===== src/rtl/if_pkg.sv =====
// Shared types for the instruction fetch unit: fetch state and fetch-queue entry layout.
package if_pkg;

    localparam int unsigned XLEN_DEFAULT = 32;

    typedef enum logic {
        RUN  = 1'b0,
        HALT = 1'b1
    } state_e;

    // The pc field is XLEN_DEFAULT wide, so the fetch unit supports XLEN up to XLEN_DEFAULT.
    typedef struct packed {
        logic [XLEN_DEFAULT-1:0] pc;
        logic [31:0]             instr;
    } fq_entry_t;

endpackage


===== src/rtl/fetch_queue.sv =====
// Circular FIFO of fetched {pc, instr} entries with wrap-around pointers and a flush input.
module fetch_queue
    import if_pkg::*;
#(
    parameter int unsigned DEPTH = 4
) (
    input  logic                     clk,
    input  logic                     rst,
    input  logic                     flush,
    input  logic                     push,
    input  fq_entry_t                push_entry,
    input  logic                     pop,
    output logic                     head_valid,
    output fq_entry_t                head_entry,
    output logic [$clog2(DEPTH):0]   count
);

    localparam int unsigned AW = $clog2(DEPTH);

    fq_entry_t     mem_q [DEPTH];
    logic [AW-1:0] rd_ptr_q;
    logic [AW-1:0] wr_ptr_q;
    logic [AW:0]   count_q;
    logic          do_push;
    logic          do_pop;

    assign do_pop  = pop && (count_q != '0);
    // A full queue still accepts a push when the head leaves on the same edge.
    assign do_push = push && ((count_q != (AW+1)'(DEPTH)) || do_pop);

    always_ff @(posedge clk) begin
        if (rst || flush) begin
            rd_ptr_q <= '0;
            wr_ptr_q <= '0;
            count_q  <= '0;
        end else begin
            if (do_push) wr_ptr_q <= wr_ptr_q + 1'b1;
            if (do_pop)  rd_ptr_q <= rd_ptr_q + 1'b1;
            case ({do_push, do_pop})
                2'b10:   count_q <= count_q + 1'b1;
                2'b01:   count_q <= count_q - 1'b1;
                default: count_q <= count_q;
            endcase
        end
    end

    always_ff @(posedge clk) begin
        if (do_push && !flush && !rst) mem_q[wr_ptr_q] <= push_entry;
    end

    assign head_valid = (count_q != '0);
    assign head_entry = mem_q[rd_ptr_q];
    assign count      = count_q;

endmodule


===== src/rtl/if_fetch_unit.sv =====
// Instruction fetch unit: one outstanding memory request, fetch queue toward decode,
// redirect on taken branches and a sticky halt on ebreak.
module if_fetch_unit
    import if_pkg::*;
#(
    parameter int unsigned     XLEN     = XLEN_DEFAULT,
    parameter int unsigned     DEPTH    = 4,
    parameter logic [XLEN-1:0] RESET_PC = '0
) (
    input  logic            clk,
    input  logic            rst,
    input  logic            ebreak_E,
    input  logic            redirect_E,
    input  logic [XLEN-1:0] PCin1_E,
    input  logic [XLEN-1:0] immediate_E,
    output logic            imem_req_valid,
    output logic [XLEN-1:0] imem_req_addr,
    input  logic            imem_req_ready,
    input  logic            imem_rsp_valid,
    input  logic [31:0]     imem_rsp_data,
    output logic            instr_valid_F,
    output logic [31:0]     instruction_F,
    output logic [XLEN-1:0] PC_F,
    output logic [XLEN-1:0] PCplus4_F,
    input  logic            instr_ready_D,
    output logic            halted
);

    localparam int unsigned CW = $clog2(DEPTH) + 1;

    state_e          state_q;
    logic [XLEN-1:0] fetch_pc_q;
    logic [XLEN-1:0] pending_pc_q;
    logic            outstanding_q;
    logic            stale_q;

    logic            running;
    logic            flush;
    logic            rsp_hit;
    logic            push;
    logic            pop;
    logic            req_fire;
    logic            out_busy;
    logic [CW-1:0]   count;
    logic [CW-1:0]   occ;
    logic [XLEN-1:0] target_sum;
    logic [XLEN-1:0] target;
    logic            head_valid;
    fq_entry_t       push_entry;
    fq_entry_t       head_entry;

    assign running    = (state_q == RUN);
    assign target_sum = PCin1_E + immediate_E;
    assign target     = {target_sum[XLEN-1:2], 2'b00};
    assign flush      = ebreak_E | (redirect_E & running);

    assign rsp_hit  = imem_rsp_valid & outstanding_q;
    assign push     = rsp_hit & ~stale_q & running & ~flush;
    assign out_busy = outstanding_q & ~imem_rsp_valid;
    // An arriving response moves from "outstanding" into the queue, so count it once.
    assign occ      = count + CW'(push);

    assign imem_req_valid = ~rst & running & ~redirect_E & ~ebreak_E & ~out_busy
                            & (occ < CW'(DEPTH));
    assign imem_req_addr  = fetch_pc_q;
    assign req_fire       = imem_req_valid & imem_req_ready;

    always_comb begin
        push_entry       = '0;
        push_entry.pc    = XLEN_DEFAULT'(pending_pc_q);
        push_entry.instr = imem_rsp_data;
    end

    assign instr_valid_F = head_valid & ~rst;
    assign instruction_F = head_entry.instr;
    assign PC_F          = head_entry.pc[XLEN-1:0];
    assign PCplus4_F     = PC_F + XLEN'(4);
    assign pop           = instr_valid_F & instr_ready_D;
    assign halted        = (state_q == HALT);

    always_ff @(posedge clk) begin
        if (rst) begin
            state_q       <= RUN;
            fetch_pc_q    <= RESET_PC;
            pending_pc_q  <= '0;
            outstanding_q <= 1'b0;
            stale_q       <= 1'b0;
        end else begin
            if (ebreak_E) state_q <= HALT;
            if (running && !ebreak_E) begin
                if (redirect_E)    fetch_pc_q <= target;
                else if (req_fire) fetch_pc_q <= fetch_pc_q + XLEN'(4);
            end
            if (req_fire) pending_pc_q <= fetch_pc_q;
            // A flush with a request in flight leaves its response to be dropped on arrival.
            if (req_fire) begin
                outstanding_q <= 1'b1;
                stale_q       <= 1'b0;
            end else if (rsp_hit) begin
                outstanding_q <= 1'b0;
                stale_q       <= 1'b0;
            end else if (flush && outstanding_q) begin
                stale_q <= 1'b1;
            end
        end
    end

    fetch_queue #(
        .DEPTH (DEPTH)
    ) u_queue (
        .clk        (clk),
        .rst        (rst),
        .flush      (flush),
        .push       (push),
        .push_entry (push_entry),
        .pop        (pop),
        .head_valid (head_valid),
        .head_entry (head_entry),
        .count      (count)
    );

endmodule


===== config.mk =====
export PLATFORM = ihp-sg13g2
export DESIGN_NAME = if_fetch_unit
export DESIGN_NICKNAME = d
export VERILOG_FILES = /design/src/rtl/if_pkg.sv /design/src/rtl/fetch_queue.sv /design/src/rtl/if_fetch_unit.sv
export SDC_FILE = /design/constraint.sdc
export NUM_CORES = 1
export LEC_CHECK = 0
export ABC_AREA = 1
export BUFFER_PORTS_ARGS = -buffer_cell sg13g2_buf_2
export CELL_PAD_IN_SITES_DETAIL_PLACEMENT = 1
export CELL_PAD_IN_SITES_GLOBAL_PLACEMENT = 2
export CORE_ASPECT_RATIO = 1.25
export CORE_MARGIN = 30
export CORE_UTILIZATION = 28
export DETAILED_ROUTE_END_ITERATION = 8
export HOLD_SLACK_MARGIN = 0.03
export PLACE_DENSITY = 0.69
export SYNTH_ARGS = -nofsm -noshare
export SYNTH_HDL_FRONTEND = slang
export SYNTH_SLANG_ARGS = --single-unit
export TNS_END_PERCENT = 1

===== constraint.sdc =====
create_clock -name clk -period 3.4 [get_ports clk]
set_input_delay 0.34 -clock clk [delete_from_list [all_inputs] [get_ports clk]]
set_output_delay 0.34 -clock clk [all_outputs]
set_load 0.05 [all_outputs]

# Word level (Yosys, flattened, before mapping)

Memory sizes are Yosys's and may differ from the RTL's. A register that Yosys moved wholly into a read port is not among the register bits.
Cells that the tools add are included.

RAM bits: 256
Memories kept: 1
Output and inout port bits: 131
Register bits after elaboration: 74

Memories:

| memory        | depth | bits a word | rd ports | clocked after memory_dff | wr ports | RTL line          | source |
|---|---|---|---|---|---|---|---|
| u_queue.mem_q | 4     | 64          | 1        | 1                        | 1        | fetch_queue.sv:20 | `fq_entry_t mem_q [DEPTH];` |

Bitwise gates (word level): 23
Reductions and logical operators: 17
$add $sub $neg: 8
Magnitude comparators: 1
Equality and inequality tests: 3
Muxes and demuxes: 9

Operators by type and width:

| operator              | count |
|---|---|
| $add 32x3->32 const B | 2 |
| $mux 32               | 2 |
| $add 32x32->32        | 1 |
| $and 1x1->1           | 14 |
| $not 1->1             | 8 |
| $logic_and 1x1->1     | 6 |
| $pmux 3 s2            | 1 |
| $reduce_bool 2->1     | 3 |
| $add 2x1->2 const B   | 2 |
| $mux 1                | 4 |
| $mux 2                | 2 |
| $add 3x1->3           | 1 |
| $add 3x1->3 const B   | 1 |
| $logic_not 1->1       | 3 |
| $lt 3x3->1 const B    | 1 |
| $ne 3x3->1 const B    | 1 |
| $reduce_bool 3->1     | 1 |
| $reduce_or 3->1       | 1 |
| $sub 3x1->3 const B   | 1 |
| $eq 2x1->1 const B    | 1 |
| $eq 2x2->1 const B    | 1 |
| $logic_or 1x1->1      | 2 |
| $reduce_and 2->1      | 1 |
| $or 1x1->1            | 1 |

# Depth between registers and ports, before layout

Gate-level depths: netlist of the first run.

Depth after elaboration: 11
Gate-level depth with buffers: 39

# By module

A second synthesis of the first run with hierarchy kept.

Cell total of the unflattened synthesis: 2032
Area, all modules: 31310.4 sq um

By module, submodules not included:

| module        | seq. area each (sq um) | times used | area each (sq um) | cells each |
|---|---|---|---|---|
| fetch_queue   | 12982.0                | 1          | 22561.5           | 1315 |
| if_fetch_unit | 3086.3                 | 1          | 8749.0            | 717 |

# Worst setup path before layout of the first run

Ideal clock, no wire load.

Kind: register to output
From: reg (tool-made name)
To: out PCplus4_F[31]
Data arrival time: 3164 ps
Cell stages (with the launch flop): 32
Path slack: -104 ps
Path through: dfrbpq_1 > buf_8 > buf_8 > o21ai_1 > nand2_2 > nor2_2 > nand2_1 > nor2_2 > nand2_2 > nor2_1 > and2_2 > nand2_2 > nor2_2 > nand2_1 > nor2_2 > and2_1 > nand2_2 > nor2_2 > nand2_2 > nor2_2 > and2_2 > nand2_2 > nor2_2 > nand2_1 > nor2_2 > and2_1 > nand2_2 > nor2b_2 > nand3_1 > nor2_1 > nand3_1 > xnor2_1

RTL lines:

| element   | RTL line            | source |
|---|---|---|
| to (decl) | if_fetch_unit.sv:24 | `output logic [XLEN-1:0] PCplus4_F,` |

==> impl_metrics.csv, run 1 <==
group,metric,value,unit
status,outcome,"finished, violations left",
status,violations,"negative setup slack",
yosys,yosysWarnings,1,
drt,drtAntennaViolNets,0,
clock_tree,cts_made_buffers,49,
yosys,yosysTopAreaCell,"dfrbpq_1",
sta,rsz0062_at_grt,"yes",
yosys,yosys-top-cells-count,"nand2_1 (492), o21ai_1 (322), dfrbpq_1 (320)",
sta,hold_viol,0,
floorplanning,initial_core_util,0.281,
worst_setup_path,crit_family,"simple AND/OR/NAND/NOR gates",
worst_setup_path,path_max_fanout,8,
drt,wirelength,74200,µm
yosys,ys_seq_elements,320,
worst_setup_path,cpPeakStageDelay,0.22,ns
placement,numPortBuffers,227,
floorplanning,io_pins,234,
drt,wl_metal4,626,µm
worst_setup_path,crit_type,"flip-flop to output port",
worst_setup_path,cp.arrival,3.21,ns
clock_tree,root_buffer,"buf_16",
placement,routabilityCongestion,0.540,
clock_tree,htree_levels,3,
yosys,syn_inst,2039,
finish,final_nets,2806,
finish,syn_to_final_growth,23.3,%
sta,skew,0.00362,ns
clock_tree,clk_transition_reported_paths,0.03,ns
clock_tree,clkLatencyLatePin,0.27,ns
grt,grt_pass1_vias,16057,
sta,drv_fanout,0,
finish,drive_gt1_frac,0.136,
yosys,synth_area_leaders,"dfrbpq_1 (52%), nand2_1 (12%), o21ai_1 (9.7%)",
sta,period_share,1.05,
sta,final.setup.worst_slack,-0.154,ns
yosys,yosys.area_share.simple,0.193,
sta,slew_violations,0,
yosys,synth_mux_area_frac,0,
clock_tree,cts_sinks,320,
drt,wl_metal2,37400,µm
floorplanning,placeableCoreArea,0.108,mm²
worst_setup_path,required,3.06,ns
placement,hpwl,61000,µm
hold_path,hold_start,"ebreak_E",
drt,drtIter0Drc,449,
drt,vias,14581,
grt,overflow,0,
grt,grt_max_degree,9,
yosys,netlist_area,0.0302,mm²
sta,fin_crit,3.55,ns
sta,fin_setup_tns,-0.422,ns
worst_setup_path,end_kind,"output port",
clock_tree,post-cts-setup-buffers,0,
sta,setup_viol,3,
placement,dpl_worst_slack,-0.0453,ns
grt,grt_pass1_wl,113000,µm
yosys,synth.most_common_cell,"nand2_1",
grt,grtUsageTotal,0.0634,
yosys,synth_ff_type,"dfrbpq_1",
yosys,netlist.area_leader.share,0.520,
worst_setup_path,r2r_start,"imem_req_addr[2]",
clock_tree,cts_max_path_buffers,3,
yosys,synth_comb_area_leader,"simple AND/OR/NAND/NOR gates",
drt,dr.max_layer_used,"Metal4",
sta,timing.slew.headroom,0.714,
drt,dr.pass1.iters,5,
floorplanning,tap_cells,0,
finish,antenna_cells,0,
run,maxCapViolCount,0,
sta,fmax,281,MHz
floorplanning,dieArea,0.151,mm²
clock_tree,cts_tree,"built",
drt,viasPerCell,5.40,
grt,antenna_found_initial,0,
yosys,synthXorXnorAreaFrac,0.0202,
pwr,power.density,239,mW/mm²
floorplanning,fp.dieW,354,µm
floorplanning,die_y,427,µm
finish,fillers,7911,
sta,worst_slew_pin_slew,0.718,ns
worst_setup_path,crit_path_start_kind,"flip-flop",
pwr,leakagePower,4310,nW
pwr,irDropWorstVdd,0.0114,V
yosys,synth_seq_area_share,0.520,
yosys,synth_area_per_cell,14.8,µm²
yosys,synth_cell_type_count,36,
worst_setup_path,slowest_stage,"dfrbpq_2",
drt,wl_metal3,36100,µm
worst_setup_path,cp.buffers_inverters,6,
hold_path,hold_path.class,"input port to flip-flop",
yosys,synth_compound_area_frac,0.187,
worst_setup_path,path_common_cell,"nor2_2",
drt,drcViolationCount,0,
floorplanning,rows,97,
drt,routedWlPerCell,27.5,µm
-- registers in the layout (all words and copies together), names as in the netlist, named ones only --
signal / cells
stale_q: 1
u_queue.wr_ptr_q: 2
u_queue.mem_q: 248
outstanding_q: 1
imem_req_addr: 30
halted: 1
u_queue.count: 3
u_queue.rd_ptr_q: 2
pending_pc_q: 30
-- placed cells by master, fill, tap and decap left out --
master | netlist | final
nor3_1 | 12 | 12
inv_2 | 6 | 6
o21ai_1 | 322 | 322
xor2_1 | 21 | 21
nor2b_1 | 4 | 4
and2_2 | 2 | 3
nand3_1 | 55 | 55
a22oi_1 | 49 | 49
and3_1 | 1 | 1
nand4_1 | 4 | 4
buf_1 | 134 | 205
nor2_2 | 20 | 22
dfrbpq_2 | 0 | 3
nand2_1 | 492 | 489
nor3_2 | 1 | 1
nand3b_1 | 8 | 8
buf_2 | 2 | 229
tiehi | 1 | 320
nor2_1 | 80 | 78
and2_1 | 7 | 6
inv_8 | 1 | 1
a21oi_2 | 2 | 2
inv_1 | 163 | 163
buf_16 | 1 | 49
a221oi_1 | 16 | 16
nor2b_2 | 1 | 1
or2_1 | 11 | 11
nand2_2 | 29 | 32
xnor2_1 | 21 | 21
nand2b_1 | 13 | 13
buf_4 | 15 | 4
tielo | 1 | 6
buf_8 | 6 | 9
dfrbpq_1 | 320 | 317
inv_4 | 6 | 6
a21o_1 | 2 | 2
a21oi_1 | 210 | 210
-- worst register-to-register path: cells and delay by family (launching register included) --
kind,cells,stage delay [ns]
flip-flops,1,0.22
XOR/XNOR,1,0.11
AND/OR/NAND/NOR,27,2.18
buffers and inverters,8,0.32
AO/OA/AOI/OAI,2,0.14
-- layer usage --
metal   GRT usage  vias to the layer above
Metal5          0                        -
Metal4          0                        0
Metal3      0.112                      101
Metal1          -                     7943
Metal2      0.144                     6537
-- per-stage QoR --
step	std cells	cell area, µm²	hold WS, ns	utilization	power (mW)
after CTS	2701	37200	0.232	0.346	8.96
after global routing	2701	37200	0.242	0.346	9.16
after floorplan	2363	32500	0.268	-	5.54
after detailed placement	2652	34800	0.282	0.324	5.70
final	2701	37200	0.279	0.346	8.89
after global placement	2652	34800	0.278	0.324	5.69
-- logic make-up (layout without fill, tap and decap cells) --
logic type | count (synthesis) | in the layout
xor gates and xnor gates | 42 | 42
buffers and inverters | 334 | 672
DFF | 320 | 320
and+or+nand+nor | 740 | 740
AOI/OAI and AO/OA | 601 | 601
other | 2 | 326
-- where the power goes --
| part | switching [mW] | total (mW) | internal, mW |
|---|---|---|---|
| registers | 0.0276 | 5.20 | 5.17 |
| logic | 0.316 | 0.455 | 0.139 |
| clock network | 1.14 | 3.24 | 2.10 |
-- final timing paths --
| check | end | slack [ns] | depth (start not counted) |
|---|---|---|---|
| hold / removal | halted | 0.28 | 3 |
| setup reg to reg | imem_req_addr[31] | 0.27 | 38 |
| setup / recovery | PCplus4_F[31] | -0.15 | 29 |
| hold reg to reg | u_queue.mem_q[2][37] | 0.29 | 2 |
-- final cells by class --
cell class / instances / area (µm²) / area share
Clock buffer: 49 / 2220 / 0.0597
Sequential cell: 320 / 15700 / 0.421
Multi-Input combinational cell: 1383 / 12100 / 0.325
Tie cell: 326 / 2370 / 0.0636
Timing Repair Buffer: 447 / 3840 / 0.103
Inverter: 176 / 1010 / 0.0273
-- repair_timing --
item / 4_1_cts / 5_1_grt
endpoints found under the setup margin: 6 / 10
pin swaps: 1 / 0
hold buffers: 0 / 0
gates resized for setup: 17 / 10
gates cloned: 0 / 0
Power figures use the tool's default switching activity.
==> run 2: changes to the inputs <==
--- a/config.mk
+++ b/config.mk
@@ -14,6 +14,7 @@
 export CORE_UTILIZATION = 28
 export DETAILED_ROUTE_END_ITERATION = 8
 export HOLD_SLACK_MARGIN = 0.03
+export MAX_ROUTING_LAYER = Metal4
 export PLACE_DENSITY = 0.69
 export SYNTH_ARGS = -nofsm -noshare
 export SYNTH_HDL_FRONTEND = slang
==> impl_metrics.csv, run 2 (synthesis gave the netlist of run 1 again) <==
group,metric,value,unit
sta,hold_viol,0,
sta,setup_viol,3,
clock_tree,clkLatencyLatePin,0.27,ns
finish,final_common_cell,"nand2_1",
sta,fmax,281,MHz
status,outcome,"finished, violations left",
drt,vias,14571,
drt,routedWlPerCell,27.4,µm
pwr,leakagePower,4310,nW
placement,dp_cells,2652,
pwr,switching_share,0.166,
grt,grtUsageTotal,0.0875,
worst_setup_path,slowest_stage,"dfrbpq_2",
drt,drtIter0Drc,475,
finish,finalInstanceArea,0.0372,mm²
worst_setup_path,path_common_cell,"nor2_2",
clock_tree,cts_sinks,320,
clock_tree,root_buffer,"buf_16",
sta,timing.slew.headroom,0.710,
sta,slew_violations,0,
hold_path,hold_path.class,"input port to flip-flop",
grt,overflow,0,
floorplanning,dieArea,0.151,mm²
placement,hpwl,61000,µm
grt,grt_pass1_wl,113000,µm
grt,grt_pass1_vias,16165,
finish,antenna_cells,0,
placement,routabilityCongestion,0.672,
placement,dpl_worst_slack,-0.0453,ns
placement,numPortBuffers,227,
sta,worst_slew_pin_slew,0.727,ns
clock_tree,htree_levels,3,
drt,drcViolationCount,0,
finish,fillers,7911,
worst_setup_path,reg2regPathDepth,38,
grt,grt_max_degree,9,
finish,syn_to_final_growth,23.3,%
floorplanning,io_pins,234,
grt,antenna_found_initial,0,
clock_tree,cts_max_path_buffers,3,
worst_setup_path,r2r_end,"imem_req_addr[31]",
worst_setup_path,cp.arrival,3.21,ns
drt,wl_metal4,603,µm
hold_path,holdPathEnd,"halted",
pwr,power,8.88,mW
clock_tree,cts_made_buffers,49,
pwr,power.density,239,mW/mm²
finish,top_register,"u_queue.mem_q",
worst_setup_path,r2r_slack,0.26,ns
worst_setup_path,end_kind,"output port",
worst_setup_path,crit_path_start_kind,"flip-flop",
finish,final_cell_mix,"nand2_1 (489), o21ai_1 (322), tiehi (320)",
floorplanning,rows,97,
floorplanning,die_y,427,µm
drt,dr.pass1.iters,4,
worst_setup_path,cpPeakStageDelay,0.22,ns
worst_setup_path,r2r_start,"imem_req_addr[2]",
worst_setup_path,crit_type,"flip-flop to output port",
sta,skew,0.00497,ns
hold_path,hold_start,"ebreak_E",
finish,largest_reg_flops,248,
hold_path,min_delay_path_depth,3,
floorplanning,tap_cells,0,
clock_tree,clk_transition_reported_paths,0.03,ns
clock_tree,cts.hold.buffers_added,0,
worst_setup_path,path_max_fanout,8,
sta,period_share,1.05,
sta,rsz0062_at_grt,"yes",
status,violations,"negative setup slack",
pwr,switching_power,1.47,mW
worst_setup_path,required,3.06,ns
sta,fin_crit,3.55,ns
sta,fin_setup_tns,-0.426,ns
pwr,pwr-share-seq,0.585,
finish,final_nets,2806,
finish,fin_cells,2701,
drt,wl_metal3,36100,µm
drt,drtAntennaViolNets,0,
drt,wl_metal2,37400,µm
sta,hold_ws,0.278,ns
floorplanning,initial_core_util,0.281,
finish,fin_util,0.346,
placement,placed_area,0.0348,mm²
sta,final.setup.worst_slack,-0.154,ns
floorplanning,placeableCoreArea,0.108,mm²
run,maxCapViolCount,0,
drt,wirelength,74100,µm
finish,drive_gt1_frac,0.136,
pwr,pwr-share-clk,0.364,
pwr,irDropWorstVdd,0.0114,V
pwr,p_comb_frac,0.051,
clock_tree,cts_tree,"built",
drt,viasPerCell,5.39,
floorplanning,fp.dieW,354,µm
sta,drv_fanout,0,
pwr,p_int,7.40,mW
run 2: final cells by class:
type | count | area [µm²] | share of cell area
sequential | 320 | 15700 | 0.421
clock buffer | 49 | 2220 | 0.0597
timing repair buffer | 447 | 3840 | 0.103
multi-input combinational | 1383 | 12100 | 0.325
inverter | 176 | 1010 | 0.0273
tie | 326 | 2370 | 0.0636
run 2: power groups by stage:
stage	logic, mW	registers (mW)	clock network [mW]
global route	0.516	5.20	3.44
finish	0.455	5.20	3.23
detailed placement	0.457	5.24	0
floorplan	0.267	5.27	0
CTS	0.458	5.20	3.31
global placement	0.450	5.24	0
run 2: worst max path at each step:
stage | depth (start not counted) | end | slack, ns | from
2_1_floorplan | 31 | PCplus4_F[31] | 0.0005 | flip-flop
3_3_place_gp | 33 | PCplus4_F[31] | 0.09 | flip-flop
3_5_place_dp | 29 | PCplus4_F[31] | -0.05 | flip-flop
4_1_cts | 34 | PCplus4_F[31] | -0.27 | flip-flop
5_1_grt | 34 | PCplus4_F[31] | -0.54 | flip-flop
6_report | 29 | PCplus4_F[31] | -0.15 | flip-flop
run 2: routing by layer:
metal / vias to the layer above / track usage / share of wire
Metal2: 6537 / 0.144 / 0.50
Metal5: - / - / 0
Metal1: 7941 / - / -
Metal3: 93 / 0.112 / 0.49
Metal4: 0 / 0 / 0.0081
run 2: timing repair:
item / CTS / global route
resized for setup: 17 / 10
setup buffers: 0 / 0
setup endpoints to repair: 6 / 10
endpoints found under the hold margin: 0 / 0
pin swaps: 1 / 0
run 2: worst max-delay path: cells and delay by family, from the launching register on:
family,cells,cell delay [ns]
AND/OR/NAND/NOR,22,1.79
buffers and inverters,6,0.81
flip-flops,1,0.22
XOR/XNOR,1,0.13
